### src/rtl/fp16_pkg.sv
// Shared fp16 constants, FSM state type and operand unpacking for the float_MAC accumulator.
package fp16_pkg;

  localparam int FP16_EXP_W   = 5;
  localparam int FP16_MAN_W   = 10;
  localparam int FP16_BIAS    = 15;
  localparam int FP16_GUARD_W = 3;
  localparam int FP16_SIG_W   = 1 + FP16_MAN_W + FP16_GUARD_W;
  localparam int FP16_SUM_W   = FP16_SIG_W + 1;

  localparam logic [15:0] FP16_MAX_POS = 16'h7BFF;
  localparam logic [15:0] FP16_INF     = 16'h7C00;

  typedef enum logic [2:0] {
    IDLE  = 3'd0,
    ALIGN = 3'd1,
    ADD   = 3'd2,
    NORM  = 3'd3,
    DONE  = 3'd4
  } acc_state_t;

  typedef struct packed {
    logic                               sign;
    logic [FP16_EXP_W-1:0]              exp;
    logic [FP16_MAN_W+FP16_GUARD_W:0]   sig;
  } fp16_op_t;

  // Subnormals flush to zero; Inf/NaN inputs behave as the largest finite magnitude.
  function automatic fp16_op_t fp16_unpack(input logic [15:0] v);
    fp16_op_t op;
    op.sign = v[15];
    if (v[14:10] == '0) begin
      op.exp = '0;
      op.sig = '0;
    end else if (v[14:10] == '1) begin
      op.exp = FP16_MAX_POS[14:10];
      op.sig = {1'b1, FP16_MAX_POS[FP16_MAN_W-1:0], {FP16_GUARD_W{1'b0}}};
    end else begin
      op.exp = v[14:10];
      op.sig = {1'b1, v[FP16_MAN_W-1:0], {FP16_GUARD_W{1'b0}}};
    end
    return op;
  endfunction

endpackage

### src/rtl/fp16_accumulator_lzc.sv
// Leading-zero counter for the 15-bit raw sum; an all-zero input reports 15.
module fp16_lzc
  import fp16_pkg::*;
(
  input  logic [FP16_SUM_W-1:0] value,
  output logic [3:0]            count
);

  always_comb begin
    count = 4'(FP16_SUM_W);
    for (int i = 0; i < FP16_SUM_W; i++) begin
      if (value[i]) count = 4'(FP16_SUM_W - 1 - i);
    end
  end

endmodule

### src/rtl/fp16_accumulator.sv
// Multi-cycle fp16 running-sum accumulator: align, add/subtract, normalize, with a result pulse on the last term.
module fp16_accumulator
  import fp16_pkg::*;
#(
  parameter int GUARD_W    = FP16_GUARD_W,
  parameter bit SAT_ON_OVF = 1'b1
)
(
  input  logic        CLK,
  input  logic        RESETn,
  input  logic        clear,
  input  logic        in_valid,
  output logic        in_ready,
  input  logic [15:0] in_data,
  input  logic        in_last,
  output logic        out_valid,
  output logic [15:0] out_data,
  output logic [15:0] acc_value,
  output logic        busy
);

  localparam int SIG_W = 1 + FP16_MAN_W + GUARD_W;
  localparam int SUM_W = SIG_W + 1;

  acc_state_t state_q, state_d;

  logic [15:0]      acc_q, prod_q, out_q;
  logic             last_q;
  logic             bigSign_q, smlSign_q;
  logic [4:0]       algnExp_q;
  logic [SIG_W-1:0] bigSig_q, smlSig_q;
  logic [SUM_W-1:0] sum_q;
  logic             sumSign_q;
  logic [4:0]       sumExp_q;

  logic accept;

  assign in_ready  = RESETn && (state_q == IDLE) && !clear;
  assign accept    = in_valid && in_ready;
  assign out_valid = (state_q == DONE) && !clear;
  assign out_data  = out_q;
  assign acc_value = acc_q;
  assign busy      = (state_q != IDLE);

  always_ff @(posedge CLK or negedge RESETn) begin
    if (!RESETn) state_q <= IDLE;
    else         state_q <= state_d;
  end

  always_comb begin
    state_d = state_q;
    if (clear) begin
      state_d = IDLE;
    end else begin
      case (state_q)
        IDLE:    if (in_valid) state_d = ALIGN;
        ALIGN:   state_d = ADD;
        ADD:     state_d = NORM;
        NORM:    state_d = last_q ? DONE : IDLE;
        DONE:    state_d = IDLE;
        default: state_d = IDLE;
      endcase
    end
  end

  // The accumulator wins exponent ties, so equal exponents compare significands in ADD.
  fp16_op_t         opAcc, opProd, opBig, opSml;
  logic [4:0]       expDiff;
  logic [SIG_W-1:0] smlShifted;

  always_comb begin
    opAcc  = fp16_unpack(acc_q);
    opProd = fp16_unpack(prod_q);
    if (opAcc.exp >= opProd.exp) begin
      opBig = opAcc;
      opSml = opProd;
    end else begin
      opBig = opProd;
      opSml = opAcc;
    end
    expDiff    = opBig.exp - opSml.exp;
    smlShifted = (expDiff >= 5'(SIG_W)) ? '0 : (opSml.sig >> expDiff);
  end

  logic [SUM_W-1:0] addSum;
  logic             addSign;

  always_comb begin
    addSum  = '0;
    addSign = bigSign_q;
    if (bigSign_q == smlSign_q) begin
      addSum = {1'b0, bigSig_q} + {1'b0, smlSig_q};
    end else if (bigSig_q >= smlSig_q) begin
      addSum = {1'b0, bigSig_q} - {1'b0, smlSig_q};
    end else begin
      addSum  = {1'b0, smlSig_q} - {1'b0, bigSig_q};
      addSign = smlSign_q;
    end
  end

  // Shifting by the leading-zero count puts the hidden bit at the top; the carry case is lz==0.
  logic [3:0]        lz;
  logic [SUM_W-1:0]  normSig;
  logic signed [6:0] normExp;
  logic [15:0]       normResult;

  fp16_lzc u_lzc (
    .value (sum_q),
    .count (lz)
  );

  always_comb begin
    normSig = sum_q << lz;
    normExp = 7'(sumExp_q) + 7'sd1 - 7'(lz);
    if (sum_q == '0 || normExp <= 7'sd0) begin
      normResult = '0;
    end else if (normExp >= 7'sd31) begin
      normResult = SAT_ON_OVF ? {sumSign_q, FP16_MAX_POS[14:0]} : {sumSign_q, FP16_INF[14:0]};
    end else begin
      normResult = {sumSign_q, normExp[4:0], normSig[SUM_W-2 -: FP16_MAN_W]};
    end
  end

  always_ff @(posedge CLK or negedge RESETn) begin
    if (!RESETn) begin
      acc_q     <= '0;
      prod_q    <= '0;
      out_q     <= '0;
      last_q    <= 1'b0;
      bigSign_q <= 1'b0;
      smlSign_q <= 1'b0;
      algnExp_q <= '0;
      bigSig_q  <= '0;
      smlSig_q  <= '0;
      sum_q     <= '0;
      sumSign_q <= 1'b0;
      sumExp_q  <= '0;
    end else if (clear) begin
      acc_q <= '0;
    end else begin
      if (accept) begin
        prod_q <= in_data;
        last_q <= in_last;
      end
      if (state_q == ALIGN) begin
        bigSign_q <= opBig.sign;
        smlSign_q <= opSml.sign;
        algnExp_q <= opBig.exp;
        bigSig_q  <= opBig.sig;
        smlSig_q  <= smlShifted;
      end
      if (state_q == ADD) begin
        sum_q     <= addSum;
        sumSign_q <= addSign;
        sumExp_q  <= algnExp_q;
      end
      if (state_q == NORM) begin
        acc_q <= normResult;
        if (last_q) out_q <= normResult;
      end
      if (state_q == DONE) acc_q <= '0;
    end
  end

endmodule

### config.mk
export PLATFORM = asap7
export DESIGN_NAME = fp16_accumulator
export DESIGN_NICKNAME = d
export VERILOG_FILES = /design/src/rtl/fp16_pkg.sv /design/src/rtl/fp16_accumulator_lzc.sv /design/src/rtl/fp16_accumulator.sv
export SDC_FILE = /design/constraint.sdc
export NUM_CORES = 1
export LEC_CHECK = 0
export BUFFER_PORTS_ARGS = -buffer_cell BUFx2_ASAP7_75t_R
export CORE_MARGIN = 1.5
export CORE_UTILIZATION = 60
export CORNER = BC
export DETAILED_ROUTE_END_ITERATION = 6
export PLACE_DENSITY = 0.86
export SETUP_SLACK_MARGIN = 15.0
export SYNTH_ARGS = -nofsm -noshare
export SYNTH_HDL_FRONTEND = slang
export SYNTH_SLANG_ARGS = --single-unit
export TNS_END_PERCENT = 100
### constraint.sdc
# times in ps, capacitances in fF
create_clock -name CLK -period 400 [get_ports CLK]
set_input_delay 20 -clock CLK [delete_from_list [all_inputs] [get_ports CLK]]
set_output_delay 20 -clock CLK [all_outputs]
set_load 1 [all_outputs]
==> flow_summary_export.csv, run 1 <==
group,metric,value,unit
drt,ant_nets,0,
grt,grt_max_degree,44,
power_and_ir_drop,ir_drop,5.575,mV
drt,routed_wl,2893,um
final_layout,regArea,39.80,um^2
place,dp_hpwl,2161,um
logic_synthesis,syn_area,128.5,um^2
sta,slew_violations,0,
setup_path,required,442,ps
power_and_ir_drop,seqPwrFrac,0.233,
power_and_ir_drop,cellPowerDensity,20900,nW/um^2
die,start_util,0.6160,
sta,fin_crit,372.7,ps
final_layout,multiInputGateArea,78.51,um^2
setup_path,critical_path_class,"reg2reg",
die,die_area,311.0,um^2
logic_synthesis,yosys.area_share.adder,0.03653,
die,die_y,17.64,um
die,row_count,53,
logic_synthesis,synth-seq-cells,105,
power_and_ir_drop,internal_power,1.608,mW
final_layout,antenna_cells,0,
sta,period_share,0.9319,
logic_synthesis,yosys_warnings,1,
final_layout,fin_util,0.6825,
power_and_ir_drop,p_sw,1.368,mW
logic_synthesis,seq_area_frac_synth,0.3097,
drt,vias,10290,
drt,drt_iter0_drc,355,
logic_synthesis,synth_xor_area_frac,0.04765,
drt,drc,0,
drt,m2_length,938,um
sta,slew_headroom,0.3909,
final_layout,fin_cells,1271,
drt,m4WireLength,406,um
die,die_w,17.64,um
hold_path,holdCritPathClass,"in2reg",
final_layout,layout_common_cells,"DFFASRHQNx1 (105), TIEHIx1 (105), BUFx2 (103)",
logic_synthesis,synth_top_area_cell,"DFFASRHQNx1",
power_and_ir_drop,p_clk_frac,0.077,
clock_tree,clk_latency,53,ps
setup_path,endpoint_kind,"register",
die,ios,56,
sta,final-setup-viol-count,0,
clock_tree,cts-root-buf,"BUFx4",
power_and_ir_drop,netSwitchingFraction,0.4596,
sta,clock.fmax,2683,MHz
clock_tree,cts_max_level,3,
place,numPortBuffers,55,
setup_path,cp_max_fo,6,
logic_synthesis,synth_top_area_share,0.3097,
logic_synthesis,synth.area.top_cells,"DFFASRHQNx1 (31%), AO21x1 (6.9%), OA211x2 (4.9%), NAND2x1 (4.3%), AND2x2 (3.9%)",
sta,rsz0062_at_grt,"no",
clock_tree,cts_tree,"built",
die,coreArea,208.6,um^2
sta,finalHoldViolCount,0,
power_and_ir_drop,p_leak,79.58,nW
power_and_ir_drop,combPwrFrac,0.690,
logic_synthesis,avgSynthCellArea,0.1294,um^2
grt,grt-ovfl-total,0,
logic_synthesis,synth_comb_area_leader,"compound AO/OA/AOI/OAI gates",
drt,wl_per_cell,2.276,um
grt,grt_pass1_wl,4542,um
clock_tree,numClockSinks,105,
drt,firstDrtPassIters,6,
place,place_congestion,0.6280,
sta,worst_hold_slack,2.885,ps
final_layout,layout.nets,1186,
logic_synthesis,synthCells,993,
setup_path,crit_arrival,415,ps
final_layout,drive_gt1_frac,0.3502,
clock_tree,ctsLongestPathBuffers,2,
place,dp_cells,1205,
grt,grt_use_total,0.1119,
sta,finalSetupTns,0,ps
drt,viasPerCell,8.094,
logic_synthesis,synthSimpleGateAreaFrac,0.2259,
logic_synthesis,synth_compound_area_frac,0.3009,
logic_synthesis,synth.distinct_cells,45,
run,maxCapViolCount,0,
sta,clock_skew,6.210,ps
clock_tree,numCtsBuffers,9,
drt,routed-wl-m3,1485,um
clock_tree,cts.clk_slew.worst_paths,26,ps
final_layout,nFillCells,1018,
final_layout,areaGrowthSynthToFinish,10.80,%
sta,tightest_slew,194.9,ps
power_and_ir_drop,power.total,2.976,mW
grt,grt_pass1_vias,8987,
setup_path,critPathLaunchType,"register",
outcome,outcome,"finished clean",
[synth_stat cells, drive strengths merged]
library cell  number
DFFASRHQN        105
AO21             101
INV               94
BUF               76
NAND2             64
AND2              57
OA211             54
OR3               49
OA21              41
AOI21             35
NOR2              35
AND3              34
AO32              29
MAJ               28
XNOR2             27
OR2               22
OR4               18
OAI21             17
AND4              16
AO221             13
AO31              11
XOR2              11
AO22              10
AND5               8
AOI211             7
NAND3              6
FA                 5
AO211              4
NOR3               4
OA31               4
AO222              2
AOI221             1
AOI22              1
OA221              1
OAI22              1
OR5                1
TIEHI              1
[worst paths after layout]
kind / start / end / slack, ps / cells after the start
max: smlSig_q[4] / sum_q[13] / 27 / 14
min: in_data[2] / prod_q[2] / 3 / 4
max reg2reg: smlSig_q[4] / sum_q[13] / 27 / 14
min reg2reg: algnExp_q[4] / algnExp_q[4] / 40 / 1
max in group asynchronous: RESETn / acc_value[4] / 359 / 3
min in group asynchronous: RESETn / smlSig_q[11] / 6 / 3
[flip-flops by register name, indices dropped and copies added (netlist names)]
register	cells
acc_value	16
algnExp_q	5
bigSig_q	11
bigSign_q	1
last_q	1
out_data	16
prod_q	16
smlSig_q	14
smlSign_q	1
state_q	3
sumExp_q	5
sumSign_q	1
sum_q	15
[kinds of logic after synthesis]
group / after synthesis
AO/OA/AOI/OAI: 332
XOR/XNOR: 38
adder cells (fa/ha/maj): 33
buffers and inverters: 170
flip-flops: 105
other: 1
AND/OR/NAND/NOR: 314
[stage by stage]
step	worst slack, ps	cell area [um^2]
after floorplan	34.05	133.1
after global placement	30.35	136.2
after detailed placement	28.96	136.2
after CTS	25.46	142.2
after global routing	15.85	142.4
final	27.26	142.4
[area by class of cell]
class / instances / share of cell area
Tap cell: 106 / 0.02171
Timing Repair Buffer: 128 / 0.06850
Clock inverter: 7 / 0.01126
Inverter: 94 / 0.02898
Clock buffer: 9 / 0.006450
Sequential cell: 105 / 0.2795
Multi-Input combinational cell: 717 / 0.5513
Tie cell: 105 / 0.03225
[layer usage]
| layer | track usage | up-vias | part of all wire |
|---|---|---|---|
| M1 | - | 3760 | - |
| M2 | 0.2627 | 5574 | 0.32 |
| M3 | 0.2336 | 880 | 0.51 |
| M4 | 0.02777 | 71 | 0.14 |
| M5 | 0.01918 | 2 | 0.021 |
| M6 | 0 | 0 | 0.00035 |
| M7 | 0 | - | 0 |
[timing repair]
item	CTS	global route
gates resized for setup	0	0
hold endpoints to repair	45	0
hold buffers	48	0
setup endpoints to repair	0	2
setup buffers	0	2
[critical path, cell delays in order, from the launching register on]
cell         delay [ps]
DFFASRHQNx1          64
FAx1                 35
INVx1                12
MAJx2                23
MAJx2                24
FAx1                 20
INVx1                11
MAJx2                21
MAJx2                22
MAJx2                21
MAJx2                22
FAx1                 27
OR4x1                16
AND5x1               27
OA21x2               16
[power groups by stage]
| stage | logic, mW | registers, mW | clock network (mW) |
|---|---|---|---|
| floorplan | 1.86 | 0.646 | 0 |
| global placement | 1.99 | 0.699 | 0 |
| detailed placement | 2.00 | 0.702 | 0 |
| CTS | 2.03 | 0.692 | 0.230 |
| global route | 2.12 | 0.702 | 0.242 |
| finish | 2.05 | 0.693 | 0.230 |
Note: power is estimated with default switching activity, not from simulation.
==> run 2, diff against run 1 <==
--- a/config.mk
+++ b/config.mk
@@ -5,7 +5,7 @@
 export SDC_FILE = /design/constraint.sdc
 export NUM_CORES = 1
 export LEC_CHECK = 0
-export BUFFER_PORTS_ARGS = -buffer_cell BUFx2_ASAP7_75t_R
+export BUFFER_PORTS_ARGS = -buffer_cell BUFx4_ASAP7_75t_R
 export CORE_MARGIN = 1.5
 export CORE_UTILIZATION = 60
 export CORNER = BC
==> flow_summary_export.csv, run 2 (synthesis results as in run 1) <==
group,metric,value,unit
clock_tree,cts.clk_slew.worst_paths,28,ps
die,die_y,17.64,um
die,die_area,311.0,um^2
setup_path,cp_max_fo,11,
drt,routed-wl-m3,1493,um
place,dp_cells,1206,
final_layout,nFillCells,993,
drt,firstDrtPassIters,4,
grt,grt_pass1_vias,8889,
grt,grt_use_total,0.1132,
setup_path,rr_worst_depth,13,
clock_tree,cts_tree,"built",
grt,grt_pass1_wl,4564,um
drt,viasPerCell,8.120,
sta,slew_headroom,0.3949,
hold_path,holdCritPathClass,"in2reg",
final_layout,fin_cells,1262,
clock_tree,clk_latency,56,ps
setup_path,critical_path_class,"reg2reg",
clock_tree,cts-root-buf,"BUFx4",
die,ios,56,
die,start_util,0.6160,
final_layout,drive_gt1_frac,0.3452,
power_and_ir_drop,p_leak,81.77,nW
sta,finalSetupTns,0,ps
final_layout,areaGrowthSynthToFinish,11.87,%
sta,clock_skew,7.674,ps
power_and_ir_drop,ir_drop,5.705,mV
clock_tree,numClockSinks,105,
drt,routed_wl,2912,um
die,row_count,53,
outcome,outcome,"finished clean",
setup_path,crit_arrival,413,ps
drt,drt_iter0_drc,304,
place,numPortBuffers,55,
sta,tightest_slew,193.6,ps
run,maxCapViolCount,0,
drt,wl_per_cell,2.307,um
setup_path,required,442,ps
drt,drc,0,
clock_tree,ctsLongestPathBuffers,2,
drt,ant_nets,0,
die,die_w,17.64,um
drt,m4WireLength,422,um
power_and_ir_drop,cellPowerDensity,20960,nW/um^2
sta,finalHoldViolCount,0,
grt,grt_max_degree,63,
final_layout,antenna_cells,0,
sta,slew_violations,0,
setup_path,endpoint_kind,"register",
sta,rsz0062_at_grt,"no",
drt,vias,10250,
sta,period_share,0.9276,
final_layout,layout_common_cells,"DFFASRHQNx1 (105), TIEHIx1 (105), AO21x1 (101)",
place,dp_hpwl,2159,um
place,place_congestion,0.6029,
clock_tree,cts_resized,0,
setup_path,critPathLaunchType,"register",
die,coreArea,208.6,um^2
clock_tree,cts_max_level,3,
sta,clock.fmax,2695,MHz
final_layout,layout.nets,1177,
clock_tree,numCtsBuffers,9,
hold_path,min_path_cells,4,
sta,final-setup-viol-count,0,
drt,m2_length,937,um
sta,fin_crit,371.1,ps
grt,grt-ovfl-total,0,
==> run 2: cell count changes in the layout (fill, tap and decap cells not counted) <==
| cell | previous run | this run |
|---|---|---|
| INVx4 | 1 | 0 |
| BUFx4 | 9 | 64 |
| BUFx2 | 103 | 38 |
| INVx11 | 0 | 1 |
| CKINVDCx8 | 1 | 2 |
| BUFx6f | 1 | 2 |
| CKINVDCx6p67 | 1 | 2 |
| INVx5 | 2 | 1 |
| CKINVDCx5p33 | 2 | 1 |
==> run 2: what timing repair did <==
action                                 CTS  global route
hold buffers                            38             0
setup endpoints to repair                0             1
endpoints found under the hold margin   61             0
setup buffers                            0             2
==> run 2: worst paths after layout <==
check | startpoint | endpoint | slack [ps]
worst max-delay path | smlSig_q[0] | sum_q[5] | 29
worst min-delay path | in_data[13] | prod_q[13] | 5
worst max register to register | smlSig_q[0] | sum_q[5] | 29
worst min register to register | algnExp_q[0] | algnExp_q[0] | 42
max in group asynchronous | RESETn | acc_value[14] | 346
min in group asynchronous | RESETn | sumExp_q[2] | 19
==> run 2: final cells by class <==
| type | instances | area [um^2] | share of cell area |
|---|---|---|---|
| sequential | 105 | 39.80 | 0.2768 |
| tie | 105 | 4.593 | 0.03194 |
| clock buffer | 9 | 0.9185 | 0.006389 |
| timing repair buffer | 119 | 10.77 | 0.07494 |
| clock inverter | 7 | 1.954 | 0.01359 |
| tap | 106 | 3.091 | 0.02150 |
| multi-input combinational | 717 | 78.51 | 0.5461 |
| inverter | 94 | 4.126 | 0.02870 |
==> run 2: where the power goes <==
part | leakage (nW) | switching [mW] | internal [mW]
clock network | 1.55 | 0.172 | 0.0776
registers | 11.7 | 0.171 | 0.522
logic | 68.5 | 1.04 | 1.03
total | 81.8 | 1.39 | 1.63
==> run 2: through the flow <==
step	cell area (um^2)	total power [mW]	hold slack [ps]	utilization	setup WS [ps]
2_1_floorplan	133.1	2.501	3.097	-	34.05
3_3_place_gp	137.9	2.711	36.20	0.6609	31.96
3_5_place_dp	137.9	2.728	36.51	0.6609	26.75
4_1_cts	143.5	2.984	3.133	0.6880	24.30
5_1_grt	143.8	3.104	2.321	0.6891	18.92
6_report	143.8	3.014	4.700	0.6891	28.95
==> run 2: layer usage <==
layer / global-route usage / part of all wire / up-vias
M7: 0 / 0 / -
M2: 0.2667 / 0.32 / 5606
M6: 0 / 0 / 0
M5: 0.01563 / 0.020 / 4
M3: 0.2351 / 0.51 / 835
M4: 0.03197 / 0.14 / 59
M1: - / - / 3743
==> run 2: critical path, stage by stage, from the launching register on <==
cell and delay [ps]:
DFFASRHQNx1 55, AND3x1 28, MAJx2 21, INVx1 9
FAx1 21, MAJx2 23, OA211x2 21, AO211x2 22
AO21x1 26, AND3x1 49, AND2x2 26, OA31x2 19
XOR2x2 24, OA21x2 14
==> run 3, diff against run 2 <==
--- a/config.mk
+++ b/config.mk
@@ -14,5 +14,7 @@
 export SETUP_SLACK_MARGIN = 15.0
 export SYNTH_ARGS = -nofsm -noshare
 export SYNTH_HDL_FRONTEND = slang
+export SYNTH_HIERARCHICAL = 1
+export SYNTH_MINIMUM_KEEP_SIZE = 0
 export SYNTH_SLANG_ARGS = --single-unit
 export TNS_END_PERCENT = 100
==> flow_summary_export.csv, run 3 <==
group,metric,value,unit
outcome,outcome,"finished clean",
power_and_ir_drop,ir_drop,10.26,mV
drt,drc,0,
drt,routed_wl,2804,um
power_and_ir_drop,netSwitchingFraction,0.4397,
logic_synthesis,synth_xor_area_frac,0.04948,
setup_path,required,439,ps
logic_synthesis,synth_top_area_cell,"DFFASRHQNx1",
die,die_y,17.55,um
drt,viasPerCell,7.842,
sta,tightest_slew,198.4,ps
drt,vias,9999,
clock_tree,cts_tree,"built",
clock_tree,ctsLongestPathBuffers,2,
power_and_ir_drop,p_sw,1.554,mW
final_layout,layout_common_cells,"AO21x1 (130), DFFASRHQNx1 (105), TIEHIx1 (105)",
setup_path,endpoint_kind,"register",
sta,clock.fmax,2520,MHz
drt,firstDrtPassIters,6,
grt,grt-ovfl-total,0,
final_layout,nFillCells,1031,
sta,fin_crit,396.9,ps
die,row_count,53,
clock_tree,numClockSinks,105,
logic_synthesis,synth_top_area_share,0.3134,
sta,rsz0062_at_grt,"yes",
logic_synthesis,synth_comb_area_leader,"compound AO/OA/AOI/OAI gates",
die,die_area,308.0,um^2
grt,grt_use_total,0.1099,
logic_synthesis,synth-seq-cells,105,
logic_synthesis,yosys_warnings,33,
logic_synthesis,seq_area_frac_synth,0.3134,
setup_path,r2r-end,"out_data[11]",
setup_path,rr_startpoint,"sum_q[5]",
grt,grt_max_degree,52,
setup_path,critical_path_class,"reg2reg",
final_layout,fin_cells,1275,
sta,clock_skew,6.829,ps
logic_synthesis,yosysMostFrequentCell,"AO21x1",
run,maxCapViolCount,0,
setup_path,critPathLaunchType,"register",
final_layout,fin_util,0.6879,
setup_path,rr_worst_depth,17,
sta,slew_headroom,0.3799,
power_and_ir_drop,internal_power,1.980,mW
hold_path,min_path_cells,4,
die,die_w,17.55,um
logic_synthesis,synthArstFlopShare,1.000,
sta,finalHoldViolCount,0,
place,dp_hpwl,2146,um
logic_synthesis,yosys.area_share.adder,0.03341,
logic_synthesis,synthSimpleGateAreaFrac,0.1976,
final_layout,final_common_cell,"AO21x1",
setup_path,crit_arrival,436,ps
clock_tree,cts_max_level,3,
logic_synthesis,synth_common_cells,"AO21x1 (130), INVx1 (107), DFFASRHQNx1 (105), OA211x2 (65), NAND2x1 (54)",
place,numPortBuffers,55,
setup_path,cp_max_fo,7,
hold_path,holdCritStartpoint,"in_valid",
logic_synthesis,synth_compound_area_frac,0.3159,
power_and_ir_drop,seqPwrFrac,0.196,
clock_tree,cts-root-buf,"BUFx4",
sta,final-setup-viol-count,0,
drt,ant_nets,0,
final_layout,layout.nets,1191,
grt,grt_pass1_vias,8722,
logic_synthesis,avgSynthCellArea,0.1280,um^2
place,place_congestion,0.6087,
drt,drt_iter0_drc,314,
final_layout,antenna_cells,0,
power_and_ir_drop,p_leak,82.22,nW
sta,slew_violations,0,
logic_synthesis,synth-main-ff-cell,"DFFASRHQNx1",
logic_synthesis,synthCells,992,
hold_path,holdCritPathClass,"in2reg",
final_layout,areaGrowthSynthToFinish,12.58,%
power_and_ir_drop,cellPowerDensity,24710,nW/um^2
power_and_ir_drop,combPwrFrac,0.737,
sta,period_share,0.9922,
place,dp_cells,1215,
logic_synthesis,synth.distinct_cells,48,
die,start_util,0.6110,
logic_synthesis,synth.area.top_cells,"DFFASRHQNx1 (31%), AO21x1 (9.0%), OA211x2 (6.0%), OA21x2 (4.1%), NAND2x1 (3.7%)",
drt,wl_per_cell,2.199,um
clock_tree,cts.clk_slew.worst_paths,30,ps
power_and_ir_drop,p_clk_frac,0.067,
logic_synthesis,syn_area,127.0,um^2
setup_path,reg2reg_slack,3,ps
final_layout,drive_gt1_frac,0.3695,
hold_path,hold_path_end,"state_q[0]",
clock_tree,clk_latency,54,ps
grt,grt_pass1_wl,4411,um
die,coreArea,207.9,um^2
die,ios,56,
clock_tree,numCtsBuffers,9,
==> run 3: cell types whose count changed after synthesis, sizes merged, moves of 8 or more <==
| cell | change |
|---|---|
| OR4 | -12 |
| AO31 | -9 |
| OA21 | +10 |
| AO21 | +29 |
| NAND2 | -10 |
| NOR2 | +9 |
| INV | +19 |
| OAI21 | -8 |
| OA211 | +11 |
| OR3 | -14 |
| AND2 | -10 |
| AO32 | -10 |
| AND4 | -8 |
==> run 3: cell families after synthesis <==
kind of cell / count (synthesis)
other: 1
AOI/OAI and AO/OA: 359
adders and majority gates: 29
and+or+nand+nor: 273
buffers and inverters: 186
xor gates and xnor gates: 39
DFF: 105
==> run 3: metrics by stage <==
step	hold WS, ps	instance area (um^2)	worst slack [ps]	setup TNS, ps	power [mW]
2_1_floorplan	3.097	131.7	5.119	0	2.960
3_3_place_gp	38.27	136.8	14.67	0	3.214
3_5_place_dp	39.12	136.8	5.554	0	3.240
4_1_cts	5.057	142.9	5.642	0	3.509
6_report	6.506	143.0	3.123	0	3.534
5_1_grt	3.854	143.0	-3.773	-7.191	3.647
==> run 3: worst max path at each step <==
stage          cells after the start      endpoint     start
6_report                          17  out_data[11]  sum_q[5]
2_1_floorplan                     16  acc_value[2]  sum_q[6]
4_1_cts                           17  out_data[11]  sum_q[5]
5_1_grt                           17  out_data[11]  sum_q[2]
3_5_place_dp                      17  out_data[11]  sum_q[2]
3_3_place_gp                      17  out_data[11]  sum_q[2]
==> run 3: power groups by stage <==
stage / sequential (mW) / clock [mW] / combinational, mW
after global placement: 0.699 / 0 / 2.51
after global routing: 0.702 / 0.247 / 2.70
after detailed placement: 0.702 / 0 / 2.54
after CTS: 0.691 / 0.237 / 2.58
final: 0.693 / 0.237 / 2.60
after floorplan: 0.645 / 0 / 2.31
==> run 3: what timing repair did <==
action / CTS / global route
gates resized for setup: 1 / 3
endpoints found under the setup margin: 24 / 28
cloned: 1 / 0
hold buffers: 40 / 0
pin swaps: 0 / 0
endpoints found under the hold margin: 72 / 0
setup buffers: 3 / 0
==> run 3: final cells by class <==
type,instances,area [um^2],area share
multi-input cells,700,75.83,0.5303
flip-flops and latches,105,39.80,0.2784
repair buffers,130,11.69,0.08178
inverters,113,5.132,0.03589
tie cells,105,4.593,0.03212
well taps,106,3.091,0.02162
clock inverters,7,1.925,0.01346
clock buffers,9,0.9185,0.006424
==> run 3: worst max-delay path: stages, from the launching register on <==
cell and delay, ps:
DFFASRHQNx1 48, INVx2 7, OR2x2 18, AO21x1 16, AO21x1 15, AOI211x1 17, XOR2x2 30, OR2x2 17
FAx1 22, FAx1 29, XOR2x2 31, XNOR2x2 26, OR5x1 31, NAND2x1 14, BUFx6f 17, OR2x2 16
AND3x1 18, AO21x1 12
==> run 3: routing by layer <==
metal | GRT usage | share of wire | routed length, um | vias to the layer above
M2 | 0.2420 | 0.32 | 897 | 5415
M5 | 0.01939 | 0.022 | 62 | 0
M7 | 0 | 0 | 0 | -
M4 | 0.03606 | 0.14 | 392 | 71
M1 | - | - | - | 3709
M3 | 0.2355 | 0.52 | 1451 | 804
M6 | 0 | 0 | 0 | 0
